This design was run with modified .lib files in place of the original ASAP7 PDK's. Gate delays, capacitances and power were changed (see the excerpt below), so these are not the results of the original ASAP7. The PDK's .lef, .gds and wire RC files are unchanged.

==> src/rtl/wb_stage.sv <==
// Write-back stage: accepts retiring instructions from MEM, waits for load data,
// aligns/extends it and drives a one-cycle register-file write pulse into decode.
module wb_stage #(
  parameter int WORD_SIZE = 32,
  parameter int REG_SEL   = 5,
  parameter int ADDR_SIZE = 10,
  parameter int CNT_WIDTH = 32
) (
  input  logic                 clk,
  input  logic                 rst,
  input  logic                 in_valid,
  output logic                 in_ready,
  input  logic [ADDR_SIZE-1:0] pc_in,
  input  logic [WORD_SIZE-1:0] alu_result,
  input  logic [REG_SEL-1:0]   rd_in,
  input  logic [2:0]           funct3,
  input  logic                 mem_to_reg_in,
  input  logic                 reg_write_in,
  input  logic                 mem_rvalid,
  input  logic [WORD_SIZE-1:0] mem_rdata,
  output logic                 reg_write,
  output logic [REG_SEL-1:0]   rd_select,
  output logic [WORD_SIZE-1:0] rd_data,
  output logic                 retire_valid,
  output logic [ADDR_SIZE-1:0] retire_pc,
  output logic [CNT_WIDTH-1:0] retire_count,
  output logic                 busy
);

  typedef enum logic [1:0] {EMPTY, WAIT_MEM, COMMIT} state_t;

  state_t                 state, state_next;
  logic                   take;
  logic [REG_SEL-1:0]     hold_rd;
  logic [2:0]             hold_funct3;
  logic [1:0]             hold_off;
  logic                   hold_we;
  logic [ADDR_SIZE-1:0]   hold_pc;

  logic                   commit_en;
  logic                   commit_we;
  logic [REG_SEL-1:0]     commit_rd;
  logic [WORD_SIZE-1:0]   commit_data;
  logic [ADDR_SIZE-1:0]   commit_pc;

  function automatic logic [WORD_SIZE-1:0] load_extract(
    input logic [2:0]           f3,
    input logic [1:0]           off,
    input logic [WORD_SIZE-1:0] word
  );
    logic [7:0]  b;
    logic [15:0] h;
    b = word[{off, 3'b000} +: 8];
    h = off[1] ? word[31:16] : word[15:0];
    case (f3)
      3'b000:  load_extract = {{(WORD_SIZE-8){b[7]}}, b};
      3'b100:  load_extract = {{(WORD_SIZE-8){1'b0}}, b};
      3'b001:  load_extract = {{(WORD_SIZE-16){h[15]}}, h};
      3'b101:  load_extract = {{(WORD_SIZE-16){1'b0}}, h};
      default: load_extract = word;
    endcase
  endfunction

  assign in_ready = (state == EMPTY) || (state == COMMIT);
  assign take     = in_valid && in_ready;

  // Decide the next state and, when a COMMIT cycle follows, what it writes.
  // NOTE: every signal gets a default first so this block can never infer a latch.
  always_comb begin
    state_next  = state;
    commit_en   = 1'b0;
    commit_we   = 1'b0;
    commit_rd   = hold_rd;
    commit_data = alu_result;
    commit_pc   = hold_pc;
    case (state)
      EMPTY, COMMIT: begin
        state_next = EMPTY;
        if (take) begin
          if (mem_to_reg_in) begin
            state_next = WAIT_MEM;
          end else begin
            state_next  = COMMIT;
            commit_en   = 1'b1;
            commit_we   = reg_write_in && (rd_in != '0);
            commit_rd   = rd_in;
            commit_data = alu_result;
            commit_pc   = pc_in;
          end
        end
      end
      WAIT_MEM: begin
        if (mem_rvalid) begin
          state_next  = COMMIT;
          commit_en   = 1'b1;
          commit_we   = hold_we && (hold_rd != '0);
          commit_data = load_extract(hold_funct3, hold_off, mem_rdata);
        end
      end
      default: state_next = EMPTY;
    endcase
  end

  // NOTE: sequential state uses non-blocking assignments so every register
  // samples pre-edge values regardless of statement order.
  always_ff @(posedge clk or negedge rst) begin
    if (!rst) begin
      state        <= EMPTY;
      busy         <= 1'b0;
      reg_write    <= 1'b0;
      rd_select    <= '0;
      rd_data      <= '0;
      retire_valid <= 1'b0;
      retire_pc    <= '0;
      retire_count <= '0;
      hold_rd      <= '0;
      hold_funct3  <= '0;
      hold_off     <= '0;
      hold_we      <= 1'b0;
      hold_pc      <= '0;
    end else begin
      state        <= state_next;
      busy         <= (state_next != EMPTY);
      reg_write    <= 1'b0;
      retire_valid <= 1'b0;
      if (take && mem_to_reg_in) begin
        hold_rd     <= rd_in;
        hold_funct3 <= funct3;
        hold_off    <= alu_result[1:0];
        hold_we     <= reg_write_in;
        hold_pc     <= pc_in;
      end
      // rd_select/rd_data/retire_pc only move on a commit, so they hold otherwise.
      if (commit_en) begin
        reg_write    <= commit_we;
        rd_select    <= commit_rd;
        rd_data      <= commit_data;
        retire_valid <= 1'b1;
        retire_pc    <= commit_pc;
        retire_count <= retire_count + CNT_WIDTH'(1);
      end
    end
  end

endmodule
==> config.mk <==
export PLATFORM = asap7
export DESIGN_NAME = wb_stage
export DESIGN_NICKNAME = d
export VERILOG_FILES = /design/src/rtl/wb_stage.sv
export SDC_FILE = /design/constraint.sdc
export NUM_CORES = 1
export LEC_CHECK = 0
export ABC_AREA = 1
export BUFFER_PORTS_ARGS = -buffer_cell BUFx2_ASAP7_75t_R
export CAP_MARGIN = 20
export CORE_ASPECT_RATIO = 1.1
export CORE_MARGIN = 2
export CORE_UTILIZATION = 45
export CORNER = TC
export CTS_CLUSTER_DIAMETER = 50
export DETAILED_ROUTE_END_ITERATION = 10
export HOLD_SLACK_MARGIN = 3.0
export PLACE_DENSITY = 0.72
export REMOVE_ABC_BUFFERS = 1
export SKIP_LAST_GASP = 1
export SLEW_MARGIN = 20
export SYNTH_ARGS = -nofsm -noshare
export SYNTH_HDL_FRONTEND = slang
export SYNTH_SLANG_ARGS = --single-unit
export TC_NLDM_LIB_FILES = /design/modified/asap7sc7p5t_AO_RVT_TT_nldm_211120.lib /design/modified/asap7sc7p5t_INVBUF_RVT_TT_nldm_220122.lib /design/modified/asap7sc7p5t_OA_RVT_TT_nldm_211120.lib /design/modified/asap7sc7p5t_SIMPLE_RVT_TT_nldm_211120.lib /design/modified/asap7sc7p5t_SEQ_RVT_TT_nldm_220123.lib
==> constraint.sdc <==
# times in ps, capacitances in fF
create_clock -name clk -period 310 [get_ports clk]
set_clock_uncertainty 20 [all_clocks]
set_input_delay 62 -clock clk [delete_from_list [all_inputs] [get_ports clk]]
set_output_delay 62 -clock clk [all_outputs]
set_load 2 [all_outputs]
==> asap7_excerpts/config.mk <==
# Some lines of asap7/config.mk
# The design's config.mk overrides what is set with ?=.
export DONT_USE_CELLS          = *x1p*_ASAP7* *xp*_ASAP7*
export DONT_USE_CELLS          += SDF* ICG*
export MIN_ROUTING_LAYER       ?= M2
export MIN_CLK_ROUTING_LAYER   ?= M4
export MAX_ROUTING_LAYER       ?= M7
==> asap7_excerpts/tech.lef <==
# Some lines of asap7/lef/asap7_tech_1x_201209.lef
LAYER M1
  TYPE ROUTING ;
  DIRECTION VERTICAL ;
  PITCH 0.036 ;
  WIDTH 0.018 ;
END M1
LAYER M2
  TYPE ROUTING ;
  DIRECTION HORIZONTAL ;
  WIDTH 0.018 ;
  PITCH 0.045 0.036 ;
END M2
LAYER M3
  TYPE ROUTING ;
  DIRECTION VERTICAL ;
  PITCH 0.036 ;
  WIDTH 0.018 ;
END M3
LAYER M4
  TYPE ROUTING ;
  DIRECTION HORIZONTAL ;
  PITCH 0.048 ;
  WIDTH 0.024 ;
END M4
LAYER M5
  TYPE ROUTING ;
  DIRECTION VERTICAL ;
  PITCH 0.048 ;
  WIDTH 0.024 ;
END M5
LAYER M6
  TYPE ROUTING ;
  DIRECTION HORIZONTAL ;
  PITCH 0.064 ;
  WIDTH 0.032 ;
END M6
LAYER M7
  TYPE ROUTING ;
  DIRECTION VERTICAL ;
  PITCH 0.064 ;
  WIDTH 0.032 ;
  TYPE ROUTING ;
  DIRECTION VERTICAL ;
END M7
# Some lines of asap7/lef/asap7sc7p5t_28_R_1x_220121a.lef
SITE asap7sc7p5t
  CLASS CORE ;
  SIZE 0.054 BY 0.270 ;
END asap7sc7p5t
==> asap7_excerpts/setRC.tcl <==
# Some lines of asap7/setRC.tcl
# Resistance in kohm and capacitance in fF, per um of wire. Final timing uses extracted values instead.
set_layer_rc -layer M2 -resistance 4.62311E-02 -capacitance 1.84542E-01
set_layer_rc -layer M3 -resistance 3.63251E-02 -capacitance 1.53955E-01
set_layer_rc -layer M4 -resistance 2.03083E-02 -capacitance 1.89434E-01
set_layer_rc -layer M5 -resistance 1.93005E-02 -capacitance 1.71593E-01
set_layer_rc -layer M6 -resistance 1.18619E-02 -capacitance 1.76146E-01
set_layer_rc -layer M7 -resistance 1.25311E-02 -capacitance 1.47030E-01
set_wire_rc -signal -resistance 3.23151E-02 -capacitance 1.73323E-01
set_wire_rc -clock -resistance 5.13971E-02 -capacitance 1.44549E-01
==> asap7_excerpts/modified/cells.lib <==
/* modified .lib: these are not the original PDK's values */
/* An excerpt, not the whole library; the values are the modified ones that the flow read. It holds,
   for a selection of cell families, the type with the most instances after synthesis (run 1). It
   also covers part of the worst setup path after layout (run 1). Delay tables are given for some
   arcs of that path, cut to the rows and columns near its slews and loads. The other tables are
   samples, cut to their first index points. All files have the units and conditions of the first.
   Everything else is left out. */
/* /design/modified/asap7sc7p5t_AO_RVT_TT_nldm_211120.lib (modified) */
library (asap7sc7p5t_AO_RVT_TT_nldm_211120) {
  delay_model : table_lookup;
  capacitive_load_unit (1,ff);
  leakage_power_unit : "1pW";
  time_unit : "1ps";
  voltage_unit : "1V";
  nom_voltage : 0.7;
  lu_table_template (delay_template_7x7_x1) {
    variable_1 : input_net_transition;
    variable_2 : total_output_net_capacitance;
  }
  power_lut_template (power_template_7x7_x1) {
    variable_1 : input_transition_time;
    variable_2 : total_output_net_capacitance;
  }
  cell (AO21x1_ASAP7_75t_R) {
    area : 0.08748;
    leakage_power () {
      value : 209.906;
    }
    pin (Y) {
      direction : output;
      function : "(A1 * A2) + (B)";
      timing () {
        related_pin : "A1";
        timing_sense : positive_unate;
        timing_type : combinational;
        cell_rise (delay_template_7x7_x1) {
          index_1 ("5, 10, 20");
          index_2 ("0.72, 1.44, 2.88");
          values ( \
            "15.4822, 18.521, 24.0427", \
            "16.511, 19.5483, 25.0649", \
            "18.4006, 21.4412, 26.9691" \
          );
        }
      }
      internal_power () {
        related_pin : "B";
        when : "(!A1 * !A2)";
        rise_power (power_template_7x7_x1) {
          index_1 ("5, 10");
          index_2 ("0.72, 1.44, 2.88");
          values ( \
            "0.057611, 0.0599218, 0.0618136", \
            "0.0552398, 0.0574201, 0.0593815" \
          );
        }
      }
    }
    pin (A1) {
      direction : input;
      capacitance : 0.733953;
      rise_capacitance : 0.733953;
      fall_capacitance : 0.722672;
    }
    pin (A2) {
      direction : input;
      capacitance : 0.752426;
      rise_capacitance : 0.752426;
      fall_capacitance : 0.751885;
    }
    pin (B) {
      direction : input;
      capacitance : 0.753373;
      rise_capacitance : 0.745153;
      fall_capacitance : 0.753373;
    }
  }
}
/* /design/modified/asap7sc7p5t_INVBUF_RVT_TT_nldm_220122.lib (modified) */
library (asap7sc7p5t_INVBUF_RVT_TT_nldm_211120) {
  lu_table_template (delay_template_7x7_x1) {
    variable_1 : input_net_transition;
    variable_2 : total_output_net_capacitance;
  }
  cell (BUFx2_ASAP7_75t_R) {
    area : 0.0729;
    leakage_power () {
      value : 290.587;
    }
    pin (Y) {
      direction : output;
      function : "A";
      timing () {
        related_pin : "A";
        timing_sense : positive_unate;
        timing_type : combinational;
        cell_rise (delay_template_7x7_x1) {
          index_1 ("40, 80");
          index_2 ("1.44, 2.88, 5.76");
          values ( \
            "27.0765, 30.4192, 36.3804", \
            "34.276, 37.7182, 43.7227" \
          );
        }
      }
    }
    pin (A) {
      direction : input;
      capacitance : 0.587707;
      rise_capacitance : 0.587707;
      fall_capacitance : 0.587653;
    }
  }
  cell (INVx1_ASAP7_75t_R) {
    area : 0.04374;
    leakage_power () {
      value : 95.667;
    }
    pin (Y) {
      direction : output;
      function : "!A";
      timing () {
        related_pin : "A";
        timing_sense : negative_unate;
        timing_type : combinational;
        cell_rise (delay_template_7x7_x1) {
          index_1 ("20, 40, 80");
          index_2 ("0.72, 1.44, 2.88");
          values ( \
            "14.8393, 19.5438, 27.0907", \
            "20.0831, 26.4942, 36.1422", \
            "26.9873, 35.9978, 49.5881" \
          );
        }
      }
    }
    pin (A) {
      direction : input;
      capacitance : 0.681921;
      rise_capacitance : 0.681921;
      fall_capacitance : 0.681612;
    }
  }
}
/* /design/modified/asap7sc7p5t_OA_RVT_TT_nldm_211120.lib (modified) */
library (asap7sc7p5t_OA_RVT_TT_nldm_211120) {
  lu_table_template (delay_template_7x7_x1) {
    variable_1 : input_net_transition;
    variable_2 : total_output_net_capacitance;
  }
  cell (OA21x2_ASAP7_75t_R) {
    area : 0.10206;
    leakage_power () {
      value : 513.906;
    }
    pin (Y) {
      direction : output;
      function : "(A1 * B) + (A2 * B)";
      timing () {
        related_pin : "A1";
        timing_sense : positive_unate;
        timing_type : combinational;
        cell_rise (delay_template_7x7_x1) {
          index_1 ("5, 10");
          index_2 ("1.44, 2.88, 5.76");
          values ( \
            "26.9247, 31.6323, 39.803", \
            "28.866, 33.5704, 41.7311" \
          );
        }
      }
    }
    pin (A1) {
      direction : input;
      capacitance : 0.726636;
      rise_capacitance : 0.71676;
      fall_capacitance : 0.726636;
    }
    pin (A2) {
      direction : input;
      capacitance : 0.766207;
      rise_capacitance : 0.76494;
      fall_capacitance : 0.766207;
    }
    pin (B) {
      direction : input;
      capacitance : 0.750177;
      rise_capacitance : 0.750177;
      fall_capacitance : 0.740295;
    }
  }
}
/* /design/modified/asap7sc7p5t_SIMPLE_RVT_TT_nldm_211120.lib (modified) */
library (asap7sc7p5t_SIMPLE_RVT_TT_nldm_211120) {
  lu_table_template (delay_template_7x7_x1) {
    variable_1 : input_net_transition;
    variable_2 : total_output_net_capacitance;
  }
  power_lut_template (power_template_7x7_x1) {
    variable_1 : input_transition_time;
    variable_2 : total_output_net_capacitance;
  }
  cell (AND3x1_ASAP7_75t_R) {
    area : 0.08748;
    leakage_power () {
      value : 133.003;
    }
    pin (Y) {
      direction : output;
      function : "(A * B * C)";
      timing () {
        related_pin : "A";
        timing_sense : positive_unate;
        timing_type : combinational;
        cell_rise (delay_template_7x7_x1) {
          index_1 ("5, 10");
          index_2 ("0.72, 1.44, 2.88");
          values ( \
            "26.0648, 30.5659, 38.2635", \
            "27.6068, 32.1642, 39.7734" \
          );
        }
      }
    }
    pin (A) {
      direction : input;
      capacitance : 0.566165;
      rise_capacitance : 0.565538;
      fall_capacitance : 0.566165;
    }
    pin (B) {
      direction : input;
      capacitance : 0.530894;
      rise_capacitance : 0.530894;
      fall_capacitance : 0.519457;
    }
    pin (C) {
      direction : input;
      capacitance : 0.530198;
      rise_capacitance : 0.530198;
      fall_capacitance : 0.517706;
    }
  }
  cell (NAND2x1_ASAP7_75t_R) {
    area : 0.08748;
    leakage_power () {
      value : 262.758;
    }
    pin (Y) {
      direction : output;
      function : "(!A) + (!B)";
      timing () {
        related_pin : "A";
        timing_sense : negative_unate;
        timing_type : combinational;
        cell_rise (delay_template_7x7_x1) {
          index_1 ("5, 10");
          index_2 ("0.72, 1.44");
          values ( \
            "13.6978, 17.6105", \
            "15.9621, 20.0033" \
          );
        }
      }
    }
    pin (A) {
      direction : input;
      capacitance : 1.16842;
      rise_capacitance : 1.16842;
      fall_capacitance : 1.12569;
    }
    pin (B) {
      direction : input;
      capacitance : 1.16859;
      rise_capacitance : 1.16683;
      fall_capacitance : 1.16859;
    }
  }
  cell (NOR2x1_ASAP7_75t_R) {
    area : 0.08748;
    leakage_power () {
      value : 178.897;
    }
    pin (Y) {
      direction : output;
      function : "(!A * !B)";
      timing () {
        related_pin : "A";
        timing_sense : negative_unate;
        timing_type : combinational;
        cell_rise (delay_template_7x7_x1) {
          index_1 ("5, 10");
          index_2 ("0.72, 1.44");
          values ( \
            "7.59685, 9.89336", \
            "8.8276, 11.1422" \
          );
        }
      }
      internal_power () {
        related_pin : "B";
        rise_power (power_template_7x7_x1) {
          index_1 ("5, 10");
          index_2 ("0.72, 1.44");
          values ( \
            "0.218958, 0.223249", \
            "0.212016, 0.218619" \
          );
        }
      }
    }
    pin (A) {
      direction : input;
      capacitance : 0.971319;
      rise_capacitance : 0.934831;
      fall_capacitance : 0.971319;
    }
    pin (B) {
      direction : input;
      capacitance : 0.986665;
      rise_capacitance : 0.986665;
      fall_capacitance : 0.984269;
    }
  }
  cell (OR3x1_ASAP7_75t_R) {
    area : 0.08748;
    leakage_power () {
      value : 143.24;
    }
    pin (Y) {
      direction : output;
      function : "(A) + (B) + (C)";
      timing () {
        related_pin : "A";
        timing_sense : positive_unate;
        timing_type : combinational;
        cell_rise (delay_template_7x7_x1) {
          index_1 ("5, 10, 20");
          index_2 ("0.72, 1.44");
          values ( \
            "11.1759, 13.7466", \
            "12.5835, 15.1493", \
            "14.9985, 17.5705" \
          );
        }
      }
    }
    pin (A) {
      direction : input;
      capacitance : 0.66249;
      rise_capacitance : 0.66249;
      fall_capacitance : 0.660141;
    }
    pin (B) {
      direction : input;
      capacitance : 0.619429;
      rise_capacitance : 0.606752;
      fall_capacitance : 0.619429;
    }
    pin (C) {
      direction : input;
      capacitance : 0.61975;
      rise_capacitance : 0.60589;
      fall_capacitance : 0.61975;
    }
  }
  cell (TIEHIx1_ASAP7_75t_R) {
    area : 0.04374;
    leakage_power () {
      value : 1.89396;
    }
    pin (H) {
      direction : output;
      function : "1";
    }
  }
  cell (XOR2x2_ASAP7_75t_R) {
    area : 0.16038;
    leakage_power () {
      value : 335.013;
    }
    pin (Y) {
      direction : output;
      function : "(A * !B) + (!A * B)";
      timing () {
        related_pin : "A";
        timing_sense : positive_unate;
        timing_type : combinational;
        when : "!B";
        cell_rise (delay_template_7x7_x1) {
          index_1 ("5, 10, 20");
          index_2 ("1.44, 2.88");
          values ( \
            "18.3659, 21.4806", \
            "19.3276, 22.4403", \
            "21.111, 24.2091" \
          );
        }
      }
    }
    pin (A) {
      direction : input;
      capacitance : 0.985296;
      rise_capacitance : 0.897887;
      fall_capacitance : 0.985296;
    }
    pin (B) {
      direction : input;
      capacitance : 1.04007;
      rise_capacitance : 1.04007;
      fall_capacitance : 1.03184;
    }
  }
}
/* /design/modified/asap7sc7p5t_SEQ_RVT_TT_nldm_220123.lib (modified) */
library (asap7sc7p5t_SEQ_RVT_TT_nldm_220123) {
  lu_table_template (delay_template_7x7) {
    variable_1 : input_net_transition;
    variable_2 : total_output_net_capacitance;
  }
  power_lut_template (passive_power_template_7x1) {
    variable_1 : input_transition_time;
  }
  cell (DFFASRHQNx1_ASAP7_75t_R) {
    area : 0.37908;
    leakage_power () {
      value : 620.393;
    }
    pin (QN) {
      direction : output;
      function : "IQN";
      timing () {
        related_pin : "CLK";
        timing_sense : non_unate;
        timing_type : rising_edge;
        cell_fall (delay_template_7x7) {
          index_1 ("40, 80");
          index_2 ("0.72, 1.44, 2.88, 5.76");
          values ( \
            "70.6084, 77.1477, 87.3308, 102.379", \
            "79.7912, 86.3521, 96.5381, 111.59" \
          );
        }
      }
    }
    pin (CLK) {
      direction : input;
      capacitance : 0.546221;
      rise_capacitance : 0.546221;
      fall_capacitance : 0.544093;
      internal_power () {
        when : "(!D * !RESETN * !SETN * !QN)";
        rise_power (passive_power_template_7x1) {
          index_1 ("5, 10");
          values ( \
            "0.269684, 0.266749" \
          );
        }
      }
    }
    pin (D) {
      direction : input;
      capacitance : 0.662781;
      rise_capacitance : 0.662781;
      fall_capacitance : 0.659331;
    }
    pin (RESETN) {
      direction : input;
      capacitance : 0.872952;
      rise_capacitance : 0.872952;
      fall_capacitance : 0.870042;
    }
    pin (SETN) {
      direction : input;
      capacitance : 1.27375;
      rise_capacitance : 1.27114;
      fall_capacitance : 1.27375;
    }
    ff (IQN,IQNN) {
      clear : "!SETN";
      clocked_on : "CLK";
      next_state : "!D";
      preset : "!RESETN";
    }
  }
}
The following results are with the modified .lib, not the original.
Use of the excerpt's cells after synthesis (run 1)
Instances and area: NOR2x1 (number 170, total area 14.872 µm²); INVx1 (number 121, total area 5.293 µm²); AO21x1 (number 107, total area 9.360 µm²); DFFASRHQNx1 (number 104, total area 39.424 µm²); NAND2x1 (number 48, total area 4.199 µm²); XOR2x2 (number 25, total area 4.010 µm²); BUFx2 (number 23, total area 1.677 µm²); OR3x1 (number 11, total area 0.962 µm²); OA21x2 (number 9, total area 0.919 µm²); AND3x1 (number 6, total area 0.525 µm²); TIEHIx1 (number 1, total area 0.044 µm²); other types (22) (number 141, total area 17.481 µm²); total (number 766, total area 98.765 µm²).

Worst setup path after layout (run 1), arc by arc
With extracted wires. A load is pins plus wire; the timer also models wire resistance, so a delay can differ from the table's value at that load.

Path type: reg-to-output. Clock arrival at the launching flip-flop: 72.4 ps.

Arcs: DFFASRHQNx1 (timing arc CLK to QN, edge in and out rise to fall, wire delay to the input 0.0 ps, input slew 41.3 ps, load 2.72 fF, cell delay 86.4 ps, output arrival 158.8 ps); INVx1 (timing arc A to Y, edge in and out fall to rise, wire delay to the input 0.1 ps, input slew 41.9 ps, load 2.74 fF, cell delay 35.7 ps, output arrival 194.6 ps); BUFx2 (timing arc A to Y, edge in and out rise to rise, wire delay to the input 0.3 ps, input slew 43.0 ps, load 2.18 fF, cell delay 29.2 ps, output arrival 224.1 ps).

Arrival: 224.4 ps. Required time: 228.0 ps. Slack: 3.6 ps.

The following results are with the modified .lib, not the original.
==> summary.txt, run 1 <==
Floorplanning
  – Die Height: about 20 um
  – IO Pins: 171
  – Die area: 354.1 um2
  – Die Wd: 18.13 um
  – Rows: 56
  – Initial Util: 46.52%
  – Area of the core: 212.3 um2

Routing
  – Drt first pass iters: 4
  – DR WL/cell: 1.889 um
  – WL M4: 266 um
  – DR vias: 7934
  – Post-DR vias/cell: 6.112
  – Routed Antenna Nets: 0
  – DR iter-0 viols: 80
  – DRC errors left: 0
  – Routed wire length: 2452 um
  – Wire length on M2: 856 um
  – M3 WL post-DR: about 1200 um

STA
  – Final setup vio count: 0
  – Max Freq: 3264 MHz
  – Fin. Hold Viols: 0
  – Worst Tran Pin Value: 176.5 ps
  – Max Slew Vio Count: 0
  – Setup TNS: 0 ps
  – Fin crit share: 98.84%
  – RSZ-0062 raised after global routing: yes
  – WHS: 9.981 ps
  – Rel. slew slack: between 40% and 50%
  – Final Critical Period: 306.4 ps

Synth
  – Synth top area share: 39.92%
  – Post-synth ARST share: between 90% and 100%
  – Synth Flop Type: DFFASRHQNx1
  – Post-synthesis cell count: 766
  – Yosys top cell by area: DFFASRHQNx1
  – Post-synthesis compound-gate area fraction: 19.31%
  – Post-Syn Area per Cell: 0.1289 um2
  – Synth area leaders: DFFASRHQNx1 (40%), NOR2x1 (15%), AO21x1 (9.5%)
  – Flip-flop and latch count after synthesis: around 100
  – Xor/xnor share of the synthesized area: under 10%
  – Synth cell count leaders: NOR2x1 (170), INVx1 (121), AO21x1 (107)
  – Simple-gate portion of the synthesized area: 27.84%
  – Mapped Area: 98.77 um2
  – Seq/Total Area, Yosys: 39.92%
  – Most frequent cell after synthesis: NOR2x1
  – Adder-cell share of the synthesized area: 0%
  – Largest family of logic cells by synthesized area: simple AND/OR/NAND/NOR gates
  – Distinct cells, synth: 33
  – Synth warn: 1

Critical path
  – Crit-path max cell delay: just under 90 ps
  – Setup crit start: retire_count[1]$_DFFE_PN0P_
  – R2R Path Start: state[0]$_DFF_PN0_
  – Slowest stage cell, crit path: DFFASRHQNx1
  – Worst Path Max Fanout: 3
  – Reg2Reg Setup Slack: 5 ps
  – Critical-path cell list: INVx1, BUFx2
  – Setup CP Type: reg -> out
  – Reg2Reg Capture Point: rd_data[0]$_DFFE_PN0P_
  – Arr. time, crit path: 224 ps
  – Req. time, crit path: approximately 230 ps
  – Crit path max-delay family: flip-flops
  – CP bufs+invs: 2
  – Reg2Reg Depth: 6
  – CP Launch Type: register
  – Crit end category: output pin

Placement
  – Final RePlAce weighted congestion: 0.5853
  – PortBufs: 170
  – Hpwl dp: 1936 um
  – DP Area: 120.6 um2

Power and ir drop
  – VDD IR max: approximately 3.7 mV
  – Leak Pwr: 200.7 nW
  – PwrDens: 11240 nW/um2
  – Total power draw: 1.497 mW

Clocking
  – Worst-path clk slew: between 40 and 50 ps
  – CTS Root Cell: BUFx4
  – Inserted Clock Buffers: 9
  – TritonCTS clock tree: done
  – Worst-Skew Late Latency: 72 ps
  – CTS H-tree lvls: 3
  – Deepest clock path buffer count: 2
  – Clock sinks: 104

Final layout
  – Design Area, Final: 133.2 um2
  – Share of layout cells above drive strength 1: 37.27%
  – Final antenna diode count: 0
  – Layout fillers: approximately 1200
  – # nets final: 1269
  – P&R area growth vs syn: 34.87%
  – Final Util: 62.75%

Worst hold path
  – Min-Delay Path Class: in -> reg
  – Hold path cells: 4
  – Hold path start: pc_in[2]
  – Hold Path Sink: retire_pc[2]$_DFFE_PN0P_

GRT
  – Total GRT Usage: 8.377%
  – Total congestion overflow: 0
  – Vias in the first global route: 7462
  – Largest net degree at the start of global routing: 44
  – First-pass GRT wire length: around 3900 um

Status
  – Status: finished, final reports clean

Job
  – Max Cap Viol: 0
state kept, by name, summed over array words and instances (netlist names):
name,count
busy,1
hold_funct3,3
hold_off,2
hold_pc,10
hold_rd,5
hold_we,1
rd_data,32
rd_select,5
reg_write,1
retire_count,32
retire_pc,10
retire_valid,1
state,1
through the flow:
stage / setup slack, ps / std cells
2_1_floorplan: -477.9 / 836
3_3_place_gp: 11.43 / 1163
3_5_place_dp: 6.820 / 1163
4_1_cts: 0.1984 / 1281
5_1_grt: -6.886 / 1298
6_report: 3.606 / 1298
report_power, final:
part           switching (mW)  internal (mW)  total, mW
Sequential             0.0757          0.474      0.549
Clock                   0.179         0.0960      0.275
Combinational           0.428          0.244      0.672
Total                   0.682          0.814       1.50
cells in the final DEF, fill, tap and decap left out, drive strengths merged, types with 6 or more instances in the layout:
cell type  count
AND2           6
AND3           6
AO21         108
AO22           8
AOI21         40
AOI22         15
BUF          345
DFFASRHQN    104
INV          131
NAND2         48
NOR2         194
NOR3          10
OA21           9
OR2            6
OR3           11
TIEHI        104
XOR2          25
cell type report:
cell class | instances | area, um2 | share of cell area [%]
Multi-Input combinational cell | 499 | 50.87 | 38.19
Sequential cell | 104 | 39.42 | 29.60
Timing Repair Buffer | 334 | 26.13 | 19.61
Inverter | 129 | 5.949 | 4.466
Tie cell | 104 | 4.549 | 3.415
Tap cell | 112 | 3.266 | 2.452
Clock buffer | 11 | 1.793 | 1.346
Clock inverter | 5 | 1.225 | 0.9194
cells by family (layout without fill, tap and decap cells):
| group | after synthesis | in the layout |
|---|---|---|
| AO/OA/AOI/OAI | 186 | 186 |
| XOR/XNOR | 25 | 25 |
| buffers and inverters | 162 | 479 |
| flip-flops | 104 | 104 |
| other | 1 | 104 |
| AND/OR/NAND/NOR | 288 | 288 |
layer usage:
metal	track usage [%]	part of all wire, %	vias up
M7	0	0	-
M6	0	0	0
M5	3.429	6.3	0
M4	3.178	11	122
M3	16.66	48	503
M2	17.82	35	4187
M1	-	-	3122
worst min-delay path, stage by stage:
cell     delay [ps]
BUFx2            14
BUFx2            18
NAND2x1          18
AOI22x1          12
worst max-delay path by stage:
| stage | depth (start not counted) | to | slack [ps] |
|---|---|---|---|
| detailed placement | 8 | rd_data[16]$_DFFE_PN0P_ | 7 |
| floorplan | 6 | retire_count[27]$_DFFE_PN0P_ | -478 |
| global route | 2 | retire_count[5] | -7 |
| global placement | 7 | retire_pc[6]$_DFFE_PN0P_ | 11 |
| finish | 2 | retire_count[1] | 4 |
| CTS | 2 | retire_count[22] | 0.2 |
repair_timing:
item	in CTS	in global routing
pin swaps	0	2
resized for setup	1	19
endpoints found under the hold margin	102	4
hold buffers	94	2
setup buffers	8	15
endpoints found under the setup margin	8	55
Power figures use the tool's default switching activity.
==> run 2, diff against run 1 <==
--- a/config.mk
+++ b/config.mk
@@ -15,7 +15,7 @@
 export CTS_CLUSTER_DIAMETER = 50
 export DETAILED_ROUTE_END_ITERATION = 10
 export HOLD_SLACK_MARGIN = 3.0
-export PLACE_DENSITY = 0.72
+export PLACE_DENSITY = 0.69
 export REMOVE_ABC_BUFFERS = 1
 export SKIP_LAST_GASP = 1
 export SLEW_MARGIN = 20
==> constraint.sdc (replaced) <==
# times in ps, capacitances in fF
create_clock -name clk -period 327 [get_ports clk]
set_clock_uncertainty 20 [all_clocks]
set_input_delay 65.4 -clock clk [delete_from_list [all_inputs] [get_ports clk]]
set_output_delay 65.4 -clock clk [all_outputs]
set_load 2 [all_outputs]
The following results are with the modified .lib, not the original.
==> summary.txt, run 2 (synthesis results as in run 1) <==
Critical path
  – R2R Path Start: state[0]$_DFF_PN0_ (unchanged)
  – Reg2Reg Setup Slack: 4 ps (was 5 ps)
  – Arr. time, crit path: 357 ps (was 224 ps)
  – Worst Path Max Fanout: 56 (was 3)
  – Reg2Reg Depth: 6 (unchanged)
  – CP Launch Type: register (unchanged)
  – Crit end category: register (was output pin)
  – Setup CP Type: reg -> reg (was reg -> out)
  – Reg2Reg Capture Point: rd_data[26]$_DFFE_PN0P_ (was rd_data[0]$_DFFE_PN0P_)
  – Req. time, crit path: 361 ps (was 228 ps)

Routing
  – DR vias: 7806 (was 7934)
  – DR iter-0 viols: 132 (was 80)
  – DRC errors left: 0 (unchanged)
  – Drt first pass iters: 4 (unchanged)
  – DR WL/cell: 1.945 um (was 1.889 um)
  – Routed Antenna Nets: 0 (unchanged)
  – Post-DR vias/cell: 6.166 (was 6.112)
  – Routed wire length: 2462 um (was 2452 um)

Final layout
  – Layout fillers: 1233 (was 1178)
  – P&R area growth vs syn: 31.65% (was 34.87%)
  – Commonest non-fill, non-tap cells in the layout: BUFx2 (263), NOR2x1 (170), INVx1 (121) (was BUFx2 (262), NOR2x1 (170), INVx1 (113))
  – Fin cells: 1266 (was 1298)
  – Reg area: 39.42 um2 (unchanged)
  – Share of layout cells above drive strength 1: 34.49% (was 37.27%)
  – # nets final: 1237 (was 1269)
  – Top flop regs: rd_data: 32 flops, retire_count: 32 flops (unchanged)
  – Final antenna diode count: 0 (unchanged)
  – Design Area, Final: 130.0 um2 (was 133.2 um2)
  – Most common cell after layout, fill and taps aside: BUFx2 (unchanged)
  – Multi-input logic area: 50.59 um2 (was 50.87 um2)

STA
  – Final setup vio count: 0 (unchanged)
  – Final Critical Period: approximately 320 ps
  – Fin crit share: between 90% and 100%
  – Rel. slew slack: 51.33% (was 44.84%)
  – Fin. Hold Viols: 0 (unchanged)
  – Max Freq: just over 3000 MHz
  – Worst Tran Pin Value: 155.7 ps (was 176.5 ps)
  – RSZ-0062 raised after global routing: yes (unchanged)
  – Max Slew Vio Count: 0 (unchanged)

Worst hold path
  – Min-Delay Path Class: in -> reg (unchanged)
  – Hold Path Sink: state[0]$_DFF_PN0_ (was retire_pc[2]$_DFFE_PN0P_)
  – Hold path start: mem_rvalid (was pc_in[2])
  – Hold path cells: 4 (unchanged)

Clocking
  – Clock sinks: 104 (unchanged)
  – CTS H-tree lvls: 3 (unchanged)
  – CTS Root Cell: BUFx4 (unchanged)
  – Inserted Clock Buffers: 9 (unchanged)
  – Worst-Skew Late Latency: 73 ps (was 72 ps)
  – Deepest clock path buffer count: 2 (unchanged)
  – Worst-path clk slew: 40 ps (was 41 ps)
  – TritonCTS clock tree: done (unchanged)

Power and ir drop
  – VDD IR max: 3.273 mV (was 3.696 mV)
  – Leak Pwr: 188.3 nW (was 200.7 nW)
  – Total power draw: 1.360 mW (was 1.497 mW)
  – PwrDens: 10460 nW/um2 (was 11240 nW/um2)

Placement
  – DP Area: 119.6 um2 (was 120.6 um2)
  – DP Cell Count: 1149 (was 1163)
  – Final RePlAce weighted congestion: 0.5652 (was 0.5853)
  – PortBufs: 170 (unchanged)
  – Hpwl dp: 1923 um (was 1936 um)

Floorplanning
  – IO Pins: 171 (unchanged)
  – Rows: 56 (unchanged)
  – Die area: 354.1 um2 (unchanged)
  – Die Wd: 18.13 um (unchanged)
  – Area of the core: 212.3 um2 (unchanged)
  – Die Height: 19.54 um (unchanged)
  – Initial Util: 46.52% (unchanged)

GRT
  – Largest net degree at the start of global routing: 57 (was 44)
  – Total congestion overflow: 0 (unchanged)
  – First-pass GRT wire length: 3846 um (was 3856 um)
  – Total GRT Usage: 8.407% (was 8.377%)
  – Vias in the first global route: 7368 (was 7462)

Status
  – Status: finished, final reports clean (unchanged)

Job
  – Max Cap Viol: 0 (unchanged)
## run 2: per-stage QoR
step	TNS (ps)	setup WS, ps	hold WS (ps)	util [%]
2_1_floorplan	-31470	-460.9	21.70	-
3_3_place_gp	0	8.788	44.99	56.35
3_5_place_dp	0	10.25	44.75	56.35
4_1_cts	0	5.790	4.300	60.91
5_1_grt	-1.621	-1.240	3.414	61.25
6_report	0	4.407	7.842	61.25
## run 2: report_power, final
part	leakage (nW)	switching [mW]	total, mW	internal (mW)
sequential	38.6	0.0727	0.522	0.449
combinational	145	0.390	0.603	0.212
clock	5.22	0.185	0.236	0.0515
total	188	0.647	1.36	0.712
## run 2: what timing repair did
| item | 4_1_cts | 5_1_grt |
|---|---|---|
| gates resized for setup | 0 | 6 |
| cloned | 0 | 0 |
| setup endpoints to repair | 1 | 24 |
| hold buffers | 94 | 0 |
| hold endpoints to repair | 100 | 0 |
| setup buffers | 1 | 6 |
| pin swaps | 0 | 0 |
## run 2: worst max-delay path by stage
| stage | from | cells past startpoint | slack, ps | endpoint |
|---|---|---|---|---|
| 3_3_place_gp | mem_to_reg_in | 8 | 9 | rd_data[27]$_DFFE_PN0P_ |
| 3_5_place_dp | mem_to_reg_in | 8 | 10 | rd_data[26]$_DFFE_PN0P_ |
| 2_1_floorplan | state[0]$_DFF_PN0_ | 6 | -461 | retire_count[27]$_DFFE_PN0P_ |
| 6_report | state[0]$_DFF_PN0_ | 6 | 4 | rd_data[26]$_DFFE_PN0P_ |
| 5_1_grt | state[0]$_DFF_PN0_ | 10 | -1 | rd_data[15]$_DFFE_PN0P_ |
| 4_1_cts | retire_count[18]$_DFFE_PN0P_ | 2 | 6 | retire_count[18] |
## run 2: per-layer routing
metal	GRT usage [%]	wire, um	up-vias
M4	3.501	252	113
M6	0	0	0
M5	3.227	149	0
M1	-	-	3058
M3	17.36	1218	462
M7	0	0	-
M2	16.99	843	4173
## run 2: final cells by class
cell class	instances	area share (%)
well taps	112	2.512
tie cells	104	3.499
clock inverters	7	1.402
repair buffers	302	18.15
inverters	129	4.497
multi-input cells	499	38.91
clock buffers	9	0.7064
flip-flops and latches	104	30.32
## run 2: worst max-delay path, cell delays in order (launching register included)
cell	delay (ps)
DFFASRHQNx1	83
AND3x2	39
BUFx10	34
INVx2	27
BUFx6f	32
AOI21x1	19
NOR2x2	10
